## src/rtl/axis_byte_packer.sv

```systemverilog
// Packs an 8-bit AXI-Stream into little-endian OUT_WIDTH-bit words with tkeep/tlast,
// reports the byte count of each completed frame and cuts frames that run past MAX_FRAME.
module axis_byte_packer #(
  parameter int OUT_WIDTH = 32,
  parameter int MAX_FRAME = 768,
  parameter int CNT_W     = 10
) (
  input  logic                   aclk,
  input  logic                   aresetn,
  input  logic [7:0]             s_axis_tdata,
  input  logic                   s_axis_tvalid,
  output logic                   s_axis_tready,
  input  logic                   s_axis_tlast,
  output logic [OUT_WIDTH-1:0]   m_axis_tdata,
  output logic [OUT_WIDTH/8-1:0] m_axis_tkeep,
  output logic                   m_axis_tvalid,
  input  logic                   m_axis_tready,
  output logic                   m_axis_tlast,
  output logic                   frame_done,
  output logic [CNT_W:0]         frame_bytes,
  output logic                   overrun_err,
  output logic                   dbg_state
);

  localparam int N      = OUT_WIDTH / 8;
  localparam int LANE_W = (N > 1) ? $clog2(N) : 1;
  localparam logic [CNT_W:0] CNT_LAST = (CNT_W + 1)'(MAX_FRAME - 1);
  localparam logic [CNT_W:0] CNT_MAX  = (CNT_W + 1)'(MAX_FRAME);

  typedef enum logic {FILL = 1'b0, DISCARD = 1'b1} state_t;

  // Handshake rule on both ports: a beat transfers on the rising edge where
  // tvalid && tready; a held beat keeps data/keep/last stable until it transfers.

  state_t               state, state_nxt;
  logic [LANE_W-1:0]    lane;
  logic [CNT_W:0]       cnt;
  logic [OUT_WIDTH-1:0] acc;
  logic                 rst_done;
  logic                 out_free, lane_full, at_max, completes;
  logic                 accept, load;
  logic [OUT_WIDTH-1:0] word_nxt;
  logic [N-1:0]         keep_nxt;

  assign out_free   = !m_axis_tvalid || m_axis_tready;
  assign lane_full  = (lane == LANE_W'(N - 1));
  assign at_max     = (cnt == CNT_LAST);
  assign completes  = lane_full || s_axis_tlast || at_max;
  assign frame_done = m_axis_tvalid && m_axis_tready && m_axis_tlast;
  assign dbg_state  = state;

  // Upper lanes of acc are always zero, so OR-ing in the new byte yields the padded word.
  assign word_nxt = acc | (OUT_WIDTH'(s_axis_tdata) << (8 * lane));

  always_comb begin
    keep_nxt = '0;
    for (int k = 0; k < N; k++) keep_nxt[k] = (LANE_W'(k) <= lane);
  end

  always_ff @(posedge aclk or negedge aresetn) begin
    if (!aresetn) state <= FILL;
    else          state <= state_nxt;
  end

  always_comb begin
    state_nxt = state;
    case (state)
      FILL:    if (accept && at_max && !s_axis_tlast) state_nxt = DISCARD;
      DISCARD: if (accept && s_axis_tlast)            state_nxt = FILL;
      default: state_nxt = FILL;
    endcase
  end

  always_comb begin
    s_axis_tready = 1'b0;
    if (rst_done) begin
      case (state)
        FILL:    s_axis_tready = completes ? out_free : 1'b1;
        DISCARD: s_axis_tready = 1'b1;
        default: s_axis_tready = 1'b0;
      endcase
    end
    accept = s_axis_tvalid && s_axis_tready;
    load   = accept && (state == FILL) && completes;
  end

  always_ff @(posedge aclk or negedge aresetn) begin
    if (!aresetn) begin
      rst_done      <= 1'b0;
      lane          <= '0;
      cnt           <= '0;
      acc           <= '0;
      m_axis_tdata  <= '0;
      m_axis_tkeep  <= '0;
      m_axis_tvalid <= 1'b0;
      m_axis_tlast  <= 1'b0;
      frame_bytes   <= '0;
      overrun_err   <= 1'b0;
    end else begin
      rst_done <= 1'b1;
      if (m_axis_tvalid && m_axis_tready) m_axis_tvalid <= 1'b0;
      if (load) begin
        m_axis_tdata  <= word_nxt;
        m_axis_tkeep  <= keep_nxt;
        m_axis_tlast  <= s_axis_tlast || at_max;
        m_axis_tvalid <= 1'b1;
      end
      if (accept && (state == FILL)) begin
        if (completes) begin
          lane <= '0;
          acc  <= '0;
        end else begin
          lane <= lane + 1'b1;
          acc  <= word_nxt;
        end
        if (s_axis_tlast) begin
          frame_bytes <= cnt + 1'b1;
          cnt         <= '0;
        end else if (at_max) begin
          frame_bytes <= CNT_MAX;
          overrun_err <= 1'b1;
          cnt         <= '0;
        end else begin
          cnt <= cnt + 1'b1;
        end
      end
    end
  end

endmodule

```

## config.mk

```make
export PLATFORM = ihp-sg13g2
export DESIGN_NAME = axis_byte_packer
export DESIGN_NICKNAME = d
export VERILOG_FILES = /design/src/rtl/axis_byte_packer.sv
export SDC_FILE = /design/constraint.sdc
export NUM_CORES = 1
export LEC_CHECK = 0
export ABC_CLOCK_PERIOD_IN_PS = 2800
export BUFFER_PORTS_ARGS = -buffer_cell sg13g2_buf_2
export CORE_ASPECT_RATIO = 0.7
export CORE_MARGIN = 20
export CORE_UTILIZATION = 55
export CTS_BUF_LIST = sg13g2_buf_4
export DETAILED_ROUTE_END_ITERATION = 6
export PLACE_DENSITY = 0.85
export SYNTH_ARGS = -nofsm -noshare
export SYNTH_HDL_FRONTEND = slang
export SYNTH_SLANG_ARGS = --single-unit
export TNS_END_PERCENT = 100
```

## constraint.sdc

```tcl
create_clock -name aclk -period 2.8 [get_ports aclk]
set_input_delay 0.14 -clock aclk [delete_from_list [all_inputs] [get_ports aclk]]
set_output_delay 0.14 -clock aclk [all_outputs]
set_load 0.05 [all_outputs]
```

==> impl_metrics.csv, run 1 <==
group,metric,value,unit
sta,hold_violations,0,
cts,htreeDepth,4,
sta,drv_fanout,1,
global_route,grtUsageTotal,0.07725,
worst_setup_path,critical_path_class,"reg2reg",
detailed_routing,firstDrtPassIters,4,
cts,cts_setup_buffers,0,
cells_and_area,finalNonFillerCells,566,
floorplanning,die_h,140.8,microns
global_route,grt_pass1_vias,3661,
synthesis,syn_avg_cell_area,17.94,sq um
worst_setup_path,crit_required,2.97,ns
sta,fin_tns_setup,0,ns
sta,max_freq,487.4,MHz
detailed_routing,first_iter_violations,216,
place,hpwl,11.29,mm
cts,cts_buffer_depth,2,
sta,fin_skew,0.006829,ns
power_and_ir_drop,fin_total_pwr,4.058,mW
synthesis,synth.largest_area_cell,"dfrbpq_1",
worst_setup_path,critPathMaxFanout,8,
global_route,grt_max_degree,17,
worst_setup_path,slowest_stage,"nand4_1",
floorplanning,tap_cells,0,
cells_and_area,num_antenna_cells,0,
power_and_ir_drop,ir_worst_vdd,8.787,mV
synthesis,synth_cell_types,28,
floorplanning,io_pins,66,
synthesis,yosys-top-cells-area,"dfrbpq_1 (60%), a21oi_1 (9.8%), nor2_1 (4.5%)",
worst_setup_path,path_delay_family,"simple AND/OR/NAND/NOR gates",
cts,cts_sinks,97,
cts,path_clk_slew,0.05,ns
detailed_routing,route.detailed.drc,0,
cts,postCtsResizedCells,0,
job,maxCapViolCount,0,
sta,rsz0062_at_grt,"false",
worst_setup_path,crit_buf_inv,3,
synthesis,ys_ff_latch,97,
sta,setup_viol,0,
floorplanning,rows,25,
floorplanning,die_w,184,microns
power_and_ir_drop,pwr_density_cell,454.6,nW/um^2
sta,fin_crit,2.052,ns
global_route,antenna_found_initial,0,
synthesis,yosys.area.top_type_share,0.5952,
hold_path,min_path_type,"in2async",
synthesis,syn-instance-count,445,
detailed_routing,vias,3503,
power_and_ir_drop,p_leak,333.5,nW
synthesis,yosysWarnings,1,
synthesis,syn-cell-area,7983,sq um
sta,tightest_slew,0.4598,ns
place,dpl.cell_count,534,
detailed_routing,vias_per_cell,6.189,
place,gp_congestion,0.5225,
sta,slew_viol_final,0,
cts,clk-insertion-delay-late,0.30,ns
cts,cts-hold-fix-buffers,0,
detailed_routing,routed_wirelength,14.67,mm
global_route,overflow,0,
worst_setup_path,cpPeakStageDelay,0.36,ns
floorplanning,core_area,13560,sq um
cells_and_area,num-nets-final,566,
detailed_routing,wire_per_inst,25.92,microns
place,io_buffers,65,
worst_setup_path,arrival,2.22,ns
sta,period_share,0.7328,
synthesis,ys_seq_area_frac,0.5952,
worst_setup_path,path_cells,"nand4_1 -> or4_1 -> a221oi_1 -> buf_1 -> buf_1 -> buf_1 -> nor2_1 -> a21oi_1",
cells_and_area,syn2layout_area_growth,11.80,%
cts,root_buffer,"buf_4",
synthesis,syn_nets,458,
outcome,violations,"max-fanout violations",
floorplanning,initial_core_util,0.5886,
floorplanning,die_area,25910,sq um
worst_setup_path,end_kind,"register",
cells_and_area,post-route-util,0.6581,
outcome,outcome,"complete, but fails checks",
cells_and_area,fill_cells,670,
cts,cts_tree,"done",
global_route,grt_pass1_wl,23.05,mm
cells_and_area,drive_gt1_frac,0.1466,
detailed_routing,ant_nets,0,
worst_setup_path,startpoint_type,"register",
cts,cts_buffers,17,
sta,slew_headroom,0.8166,
worst_setup_path,cp_common_cell,"buf_1",
[synth_stat cells]
cell and count:
nand2_1 12, and4_1 1, buf_1 8, a21o_1 15, a22oi_1 3, a221oi_1 4
tiehi 1, nor4_1 1, dfrbpq_1 97, buf_4 3, nor3_1 3, inv_1 39
nor4_2 1, nor2b_1 9, nand3_1 30, or2_1 2, and3_1 6, nand4_1 2
nor2_1 50, nand2b_1 13, and2_1 8, buf_2 8, xnor2_1 9, buf_8 7
or4_1 1, mux2_1 5, o21ai_1 21, a21oi_1 86
[flip-flops by register name (all words and copies together) (netlist names)]
signal,flops
acc,32
m_axis_tdata,32
cnt,11
frame_bytes,11
m_axis_tkeep,4
lane,2
dbg_state,1
m_axis_tlast,1
m_axis_tvalid,1
overrun_err,1
rst_done,1
[power breakdown]
group          switching (mW)  internal [mW]  total (mW)
clock network           0.319          0.238       0.557
registers               0.134           2.36        2.50
logic                   0.708          0.295        1.00
[worst register-to-register path, stage delays in order (launching register included)]
cell and delay, ns:
dfrbpq_1 0.25, nand4_1 0.36, or4_1 0.29, a221oi_1 0.32, buf_1 0.23, buf_1 0.17
buf_1 0.16, nor2_1 0.07, a21oi_1 0.08
[placed cells by master, fill, tap and decap left out]
cell type / instances
a21o_1: 15
a21oi_1: 86
a221oi_1: 4
a22oi_1: 3
and2_1: 8
and3_1: 6
and4_1: 1
buf_1: 50
buf_2: 65
buf_4: 17
dfrbpq_1: 97
inv_1: 54
mux2_1: 5
nand2_1: 12
nand2b_1: 13
nand3_1: 30
nand4_1: 2
nor2_1: 50
nor2b_1: 9
nor3_1: 3
nor4_1: 1
nor4_2: 1
o21ai_1: 21
or2_1: 2
or4_1: 1
tiehi: 1
xnor2_1: 9
[metal layers]
layer	part of all wire	wire length [microns]	vias up	GRT usage
Metal4	0.027	391	2	0
Metal3	0.49	7147	76	0.1378
Metal5	0	0	-	0
Metal1	-	-	1803	-
Metal2	0.49	7133	1622	0.1752
[worst paths after layout]
kind | from | endpoint | slack (ns) | cells past startpoint
worst max-delay path | cnt[1] | m_axis_tdata[0] | 0.75 | 8
worst min-delay path | aresetn | m_axis_tdata[9] | 0.07 | 1
worst max register to register | cnt[1] | m_axis_tdata[0] | 0.75 | 8
worst min register to register | acc[24] | acc[24] | 0.28 | 1
max in group asynchronous | aresetn | m_axis_tdata[26] | 1.82 | 5
min in group aclk | s_axis_tdata[2] | acc[2] | 0.10 | 3
[metrics by stage]
stage	hold slack [ns]	setup WS, ns	instance area, sq um
floorplan	0.2370	1.504	7983
global placement	0.2656	0.8970	8597
detailed placement	0.2682	0.8234	8597
CTS	0.05769	0.7953	8925
global route	0.03215	0.5689	8925
finish	0.06697	0.7481	8925
[logic make-up after synthesis]
| group | share of synthesized area |
|---|---|
| xor+xnor | 0.01636 |
| simple gates | 0.1502 |
| flops | 0.5952 |
| mux | 0.01136 |
| compound gates | 0.1568 |
| buf+inv | 0.06909 |
| other cells | 0.0009091 |
[layout make-up]
class | instances | area [sq um] | share of cell area
Inverter | 39 | 212.3 | 0.02379
Multi-Input combinational cell | 282 | 2673 | 0.2995
Tie cell | 1 | 7.258 | 0.0008132
Clock inverter | 15 | 81.65 | 0.009148
Clock buffer | 17 | 246.8 | 0.02765
Sequential cell | 97 | 4752 | 0.5324
Timing Repair Buffer | 115 | 952.6 | 0.1067
No activity file was read; power rests on OpenSTA's default activity.
==> run 2, diff against run 1 <==
- ABC_CLOCK_PERIOD_IN_PS: 2800 -> 1920
- clock period: 2.8 -> 1.92 ns (I/O delays scaled with it)
==> run 2 against run 1 <==
The run still ends with max-fanout violations unresolved. Sequential cell count is the same. Non-clock buffer count is 6 higher. Worst setup slack worse by 0.52 ns. Count of clock-buffer cells in the layout stayed put. Sequential share of layout area decreased by 0.39 points. Utilization grew 0.48 points. Power up 46%. Clock skew decreased by 0.0021 ns. Critical path type unchanged.
==> impl_metrics.csv, run 2 (synthesis gave the netlist of run 1 again) <==
group,metric,value,unit
place,dpl.cell_count,540,
detailed_routing,first_iter_violations,193,
sta,max_freq,591.2,MHz
global_route,grt_max_degree,17,
worst_setup_path,path_cells,"nand4_1 -> buf_1 -> nor2_1 -> a221oi_1 -> buf_1 -> buf_1 -> nand3_1 -> a21oi_1",
floorplanning,die_area,25910,sq um
cts,cts_setup_buffers,0,
outcome,violations,"max-fanout violations",
cells_and_area,final_common_cell,"dfrbpq_1",
place,hpwl,11.81,mm
sta,slew_viol_final,0,
floorplanning,tap_cells,0,
sta,fin_skew,0.004680,ns
sta,tightest_slew,0.3553,ns
worst_setup_path,slowest_stage,"a221oi_1",
worst_setup_path,crit_required,2.08,ns
sta,setup_viol,0,
cts,htreeDepth,4,
cells_and_area,num-nets-final,572,
outcome,outcome,"complete, but fails checks",
hold_path,min_path_type,"in2async",
detailed_routing,routed_wirelength,14.90,mm
cts,cts_buffer_depth,2,
sta,fin_crit,1.691,ns
cts,cts_sinks,97,
sta,period_share,0.8810,
global_route,grt_pass1_vias,3667,
floorplanning,io_pins,66,
cts,postCtsResizedCells,0,
worst_setup_path,critPathMaxFanout,8,
cts,path_clk_slew,0.05,ns
detailed_routing,metal2_length,7.230,mm
worst_setup_path,crit_buf_inv,3,
detailed_routing,dr_wl_metal4,206,microns
floorplanning,die_w,184,microns
job,maxCapViolCount,0,
cts,cts_buffers,17,
detailed_routing,vias_per_cell,6.142,
detailed_routing,wire_per_inst,26.05,microns
power_and_ir_drop,ir_worst_vdd,6.156,mV
detailed_routing,metal3_length,7.466,mm
cts,root_buffer,"buf_4",
cts,cts_tree,"done",
cells_and_area,finalNonFillerCells,572,
detailed_routing,vias,3513,
cells_and_area,fill_cells,620,
place,gp_congestion,0.5207,
worst_setup_path,arrival,1.86,ns
sta,hold_violations,0,
worst_setup_path,startpoint_type,"register",
worst_setup_path,path_delay_family,"buffers and inverters",
global_route,grtUsageTotal,0.07851,
place,pre_cts_ws,0.2735,ns
floorplanning,initial_core_util,0.5886,
sta,fin_ws,0.2286,ns
global_route,grt_pass1_wl,23.52,mm
global_route,antenna_found_initial,0,
floorplanning,die_h,140.8,microns
power_and_ir_drop,pwr_density_cell,659.7,nW/um^2
cells_and_area,drive_gt1_frac,0.1521,
place,io_buffers,65,
sta,rsz0062_at_grt,"false",
detailed_routing,ant_nets,0,
worst_setup_path,cpPeakStageDelay,0.31,ns
cells_and_area,regArea,4752,sq um
worst_setup_path,end_kind,"register",
worst_setup_path,cp_common_cell,"buf_1",
sta,slew_headroom,0.8583,
cts,clk-insertion-delay-late,0.29,ns
cells_and_area,reg.largest.list,"acc x32, m_axis_tdata x32",
power_and_ir_drop,p_leak,342.6,nW
sta,drv_fanout,1,
worst_setup_path,critical_path_class,"reg2reg",
detailed_routing,route.detailed.drc,0,
cells_and_area,syn2layout_area_growth,12.61,%
cells_and_area,layout_common_cells,"dfrbpq_1 (97), a21oi_1 (86), buf_2 (68), inv_1 (54), buf_1 (52)",
cts,cts-hold-fix-buffers,0,
detailed_routing,firstDrtPassIters,4,
floorplanning,rows,25,
sta,fin_tns_setup,0,ns
cells_and_area,num_antenna_cells,0,
floorplanning,core_area,13560,sq um
cells_and_area,multiInputGateArea,2673,sq um
global_route,overflow,0,
-- run 2: cell count changes in the layout (fill, tap and decap cells not counted) --
cell / previous run / this run
buf_8: 0 / 1
buf_2: 65 / 68
buf_1: 50 / 52
-- run 2: power by group --
group	internal (mW)	switching (mW)
registers	3.45	0.200
clock network	0.348	0.459
logic	0.435	1.04
total	4.23	1.70
-- run 2: final timing paths --
path / from / endpoint / slack [ns] / cells after the start
max: cnt[1] / acc[16] / 0.23 / 8
min: aresetn / m_axis_tdata[5] / 0.03 / 1
max reg2reg: cnt[1] / acc[16] / 0.23 / 8
min reg2reg: acc[29] / acc[29] / 0.28 / 1
max in group asynchronous: aresetn / acc[23] / 1.32 / 3
min in group aclk: s_axis_tdata[7] / acc[7] / 0.04 / 3
-- run 2: final cells by class --
cell class | instances | share of cell area
flip-flops and latches | 97 | 0.5286
multi-input cells | 282 | 0.2973
repair buffers | 121 | 0.1132
clock buffers | 17 | 0.02745
inverters | 39 | 0.02361
clock inverters | 15 | 0.009082
tie cells | 1 | 0.0008073
-- run 2: metrics by stage --
step | total power [mW] | instance area, sq um | util | hold WS (ns)
2_1_floorplan | 4.665 | 7983 | - | 0.1930
3_3_place_gp | 5.117 | 8662 | 0.6387 | 0.2638
3_5_place_dp | 5.173 | 8662 | 0.6387 | 0.2673
4_1_cts | 5.955 | 8990 | 0.6629 | 0.02746
5_1_grt | 6.163 | 8990 | 0.6629 | 0.009551
6_report | 5.931 | 8990 | 0.6629 | 0.03476
-- run 2: routing by layer --
layer | GRT usage | share of wire | vias to the layer above
Metal1 | - | - | 1811
Metal2 | 0.1751 | 0.49 | 1651
Metal3 | 0.1423 | 0.50 | 51
Metal4 | 0 | 0.014 | 0
Metal5 | 0 | 0 | -
==> run 3, diff against run 2 <==
- BUFFER_PORTS_ARGS: -buffer_cell sg13g2_buf_2 -> not set
- DONT_BUFFER_PORTS: not set -> 1
- PLACE_DENSITY: 0.85 -> 0.8
==> run 3 against run 2 <==
The flow still finishes with violations (max-fanout violations). Final area shrank 5.5%. Clock power is essentially flat. Worst setup slack lost 0.0024 ns. First-iteration DRC count grew 5.7%. Routed wire length shrank 1.1%. Register-to-register slack is essentially flat. Power shrank 3.7%. Die area is the same. Via count shrank 6.3%. Clock skew grew 0.0030 ns. Critical path type unchanged. Largest cell class unchanged. Highest routed layer unchanged.
==> impl_metrics.csv, run 3 (synthesis gave the netlist of run 1 again) <==
group,metric,value,unit
outcome,outcome,"complete, but fails checks",
outcome,violations,"max-fanout violations",
sta,fin_hold_ws,0.01267,ns
detailed_routing,metal2_length,7.094,mm
floorplanning,tap_cells,0,
detailed_routing,vias_per_cell,6.534,
sta,hold_violations,0,
worst_setup_path,r2r_cells,7,
place,io_buffers,0,
sta,drv_fanout,2,
sta,fin_skew,0.007645,ns
power_and_ir_drop,combPwrFrac,0.115,
cells_and_area,syn2layout_area_growth,6.432,%
power_and_ir_drop,internal-power,4.061,mW
worst_setup_path,crit_required,2.08,ns
power_and_ir_drop,p_clk_frac,0.141,
cts,cts_buffer_depth,2,
floorplanning,die_h,140.8,microns
cells_and_area,layout_common_cells,"dfrbpq_1 (97), a21oi_1 (86), inv_1 (54), nor2_1 (50), buf_1 (40)",
sta,max_freq,590.4,MHz
global_route,grt_max_degree,98,
detailed_routing,first_iter_violations,204,
cells_and_area,num_antenna_cells,0,
sta,fin_tns_setup,0,ns
power_and_ir_drop,pwr_density_cell,672.3,nW/um^2
worst_setup_path,r2r_slack,0.23,ns
sta,fin_crit,1.694,ns
global_route,grtUsageTotal,0.07671,
worst_setup_path,critical_path_class,"reg2reg",
worst_setup_path,startpoint,"dbg_state",
floorplanning,die_w,184,microns
cells_and_area,final_common_cell,"dfrbpq_1",
cells_and_area,post-route-util,0.6265,
cells_and_area,fill_cells,655,
floorplanning,io_pins,66,
worst_setup_path,cp-endpoint,"acc[6]",
detailed_routing,routed_wirelength,14.74,mm
floorplanning,core_area,13560,sq um
sta,setup_viol,0,
global_route,grt_pass1_vias,3376,
floorplanning,initial_core_util,0.5886,
detailed_routing,metal3_length,7.401,mm
cts,htreeDepth,4,
detailed_routing,firstDrtPassIters,4,
cells_and_area,reg.largest.list,"acc x32, m_axis_tdata x32",
floorplanning,die_area,25910,sq um
global_route,overflow,0,
place,hpwl,10.70,mm
power_and_ir_drop,p_leak,364.6,nW
sta,rsz0062_at_grt,"false",
power_and_ir_drop,seqPwrFrac,0.744,
sta,slew_viol_final,0,
detailed_routing,wire_per_inst,29.25,microns
cts,clk-insertion-delay-late,0.29,ns
worst_setup_path,reg2reg_to,"acc[6]",
detailed_routing,vias,3293,
cells_and_area,drive_gt1_frac,0.03968,
worst_setup_path,startpoint_type,"register",
cts,cts_sinks,97,
power_and_ir_drop,switching_share,0.2891,
worst_setup_path,critPathMaxFanout,8,
cells_and_area,stdcell_area,8497,sq um
cells_and_area,num-nets-final,504,
floorplanning,rows,25,
sta,tightest_slew,0.2873,ns
cts,cts_tree,"done",
place,gp_congestion,0.5252,
detailed_routing,route.detailed.drc,0,
cts,path_clk_slew,0.05,ns
place,place_area,7943,sq um
cts,postCtsResizedCells,0,
cts,cts_buffers,17,
detailed_routing,dr_wl_metal4,243,microns
global_route,grt_pass1_wl,22.75,mm
power_and_ir_drop,p_sw,1.651,mW
power_and_ir_drop,ir_worst_vdd,4.724,mV
sta,period_share,0.8822,
detailed_routing,ant_nets,0,
worst_setup_path,arrival,1.85,ns
job,maxCapViolCount,0,
worst_setup_path,end_kind,"register",
worst_setup_path,worstReg2RegStart,"dbg_state",
cts,root_buffer,"buf_4",
sta,slew_headroom,0.8854,
global_route,antenna_found_initial,0,
hold_path,min_path_type,"in2reg",
==> run 3: cell types whose count changed in the layout (fill, tap and decap cells not counted) <==
cell	previous run	this run
buf_16	0	1
buf_8	1	0
buf_1	52	40
dlygate4sd3_1	0	11
buf_2	68	1
==> run 3: per-layer routing <==
metal | part of all wire | vias to the layer above | GRT usage
Metal5 | 0 | - | 0
Metal4 | 0.016 | 0 | 0
Metal1 | - | 1685 | -
Metal3 | 0.50 | 69 | 0.1387
Metal2 | 0.48 | 1539 | 0.1715
==> run 3: area by class of cell <==
class	count	area, sq um	area share
Clock inverter	15	81.65	0.009609
Timing Repair Buffer	53	524.4	0.06171
Multi-Input combinational cell	282	2673	0.3145
Inverter	39	212.3	0.02498
Tie cell	1	7.258	0.0008542
Sequential cell	97	4752	0.5593
Clock buffer	17	246.8	0.02904
==> run 3: how the worst min path moves through the flow <==
| stage | slack (ns) | cells past startpoint | endpoint | from |
|---|---|---|---|---|
| 2_1_floorplan | 0.19 | 0 | acc[0] | aresetn |
| 4_1_cts | -0.08 | 0 | m_axis_tdata[7] | aresetn |
| 6_report | 0.01 | 3 | frame_bytes[6] | s_axis_tlast |
| 3_3_place_gp | 0.19 | 1 | dbg_state | s_axis_tlast |
| 3_5_place_dp | 0.19 | 1 | cnt[2] | s_axis_tlast |
| 5_1_grt | 0.004 | 3 | frame_bytes[6] | s_axis_tlast |
==> run 3: critical path: stages, from the launching register on <==
cell and delay, ns:
dfrbpq_1 0.33, inv_1 0.16, nand2_1 0.16, a221oi_1 0.23
buf_1 0.23, buf_1 0.21, nand3_1 0.14, a21oi_1 0.10
==> run 3: per-stage QoR <==
stage	setup slack, ns	power, mW	std cells
after CTS	0.2634	5.719	502
final	0.2262	5.713	504
after detailed placement	0.2891	4.897	460
after floorplan	0.6244	4.665	445
after global routing	0.1132	5.936	504
after global placement	0.3963	4.850	460
==> run 3: timing repair <==
action                                 CTS  global route
endpoints found under the hold margin  158            95
hold buffers                            10             2
setup buffers                            0             0
==> run 3: power groups by stage <==
stage / clock [mW] / combinational (mW) / sequential, mW
6_report: 0.806 / 0.657 / 4.25
4_1_cts: 0.822 / 0.623 / 4.27
3_5_place_dp: 0 / 0.586 / 4.31
2_1_floorplan: 0 / 0.481 / 4.18
3_3_place_gp: 0 / 0.560 / 4.29
5_1_grt: 0.890 / 0.743 / 4.30
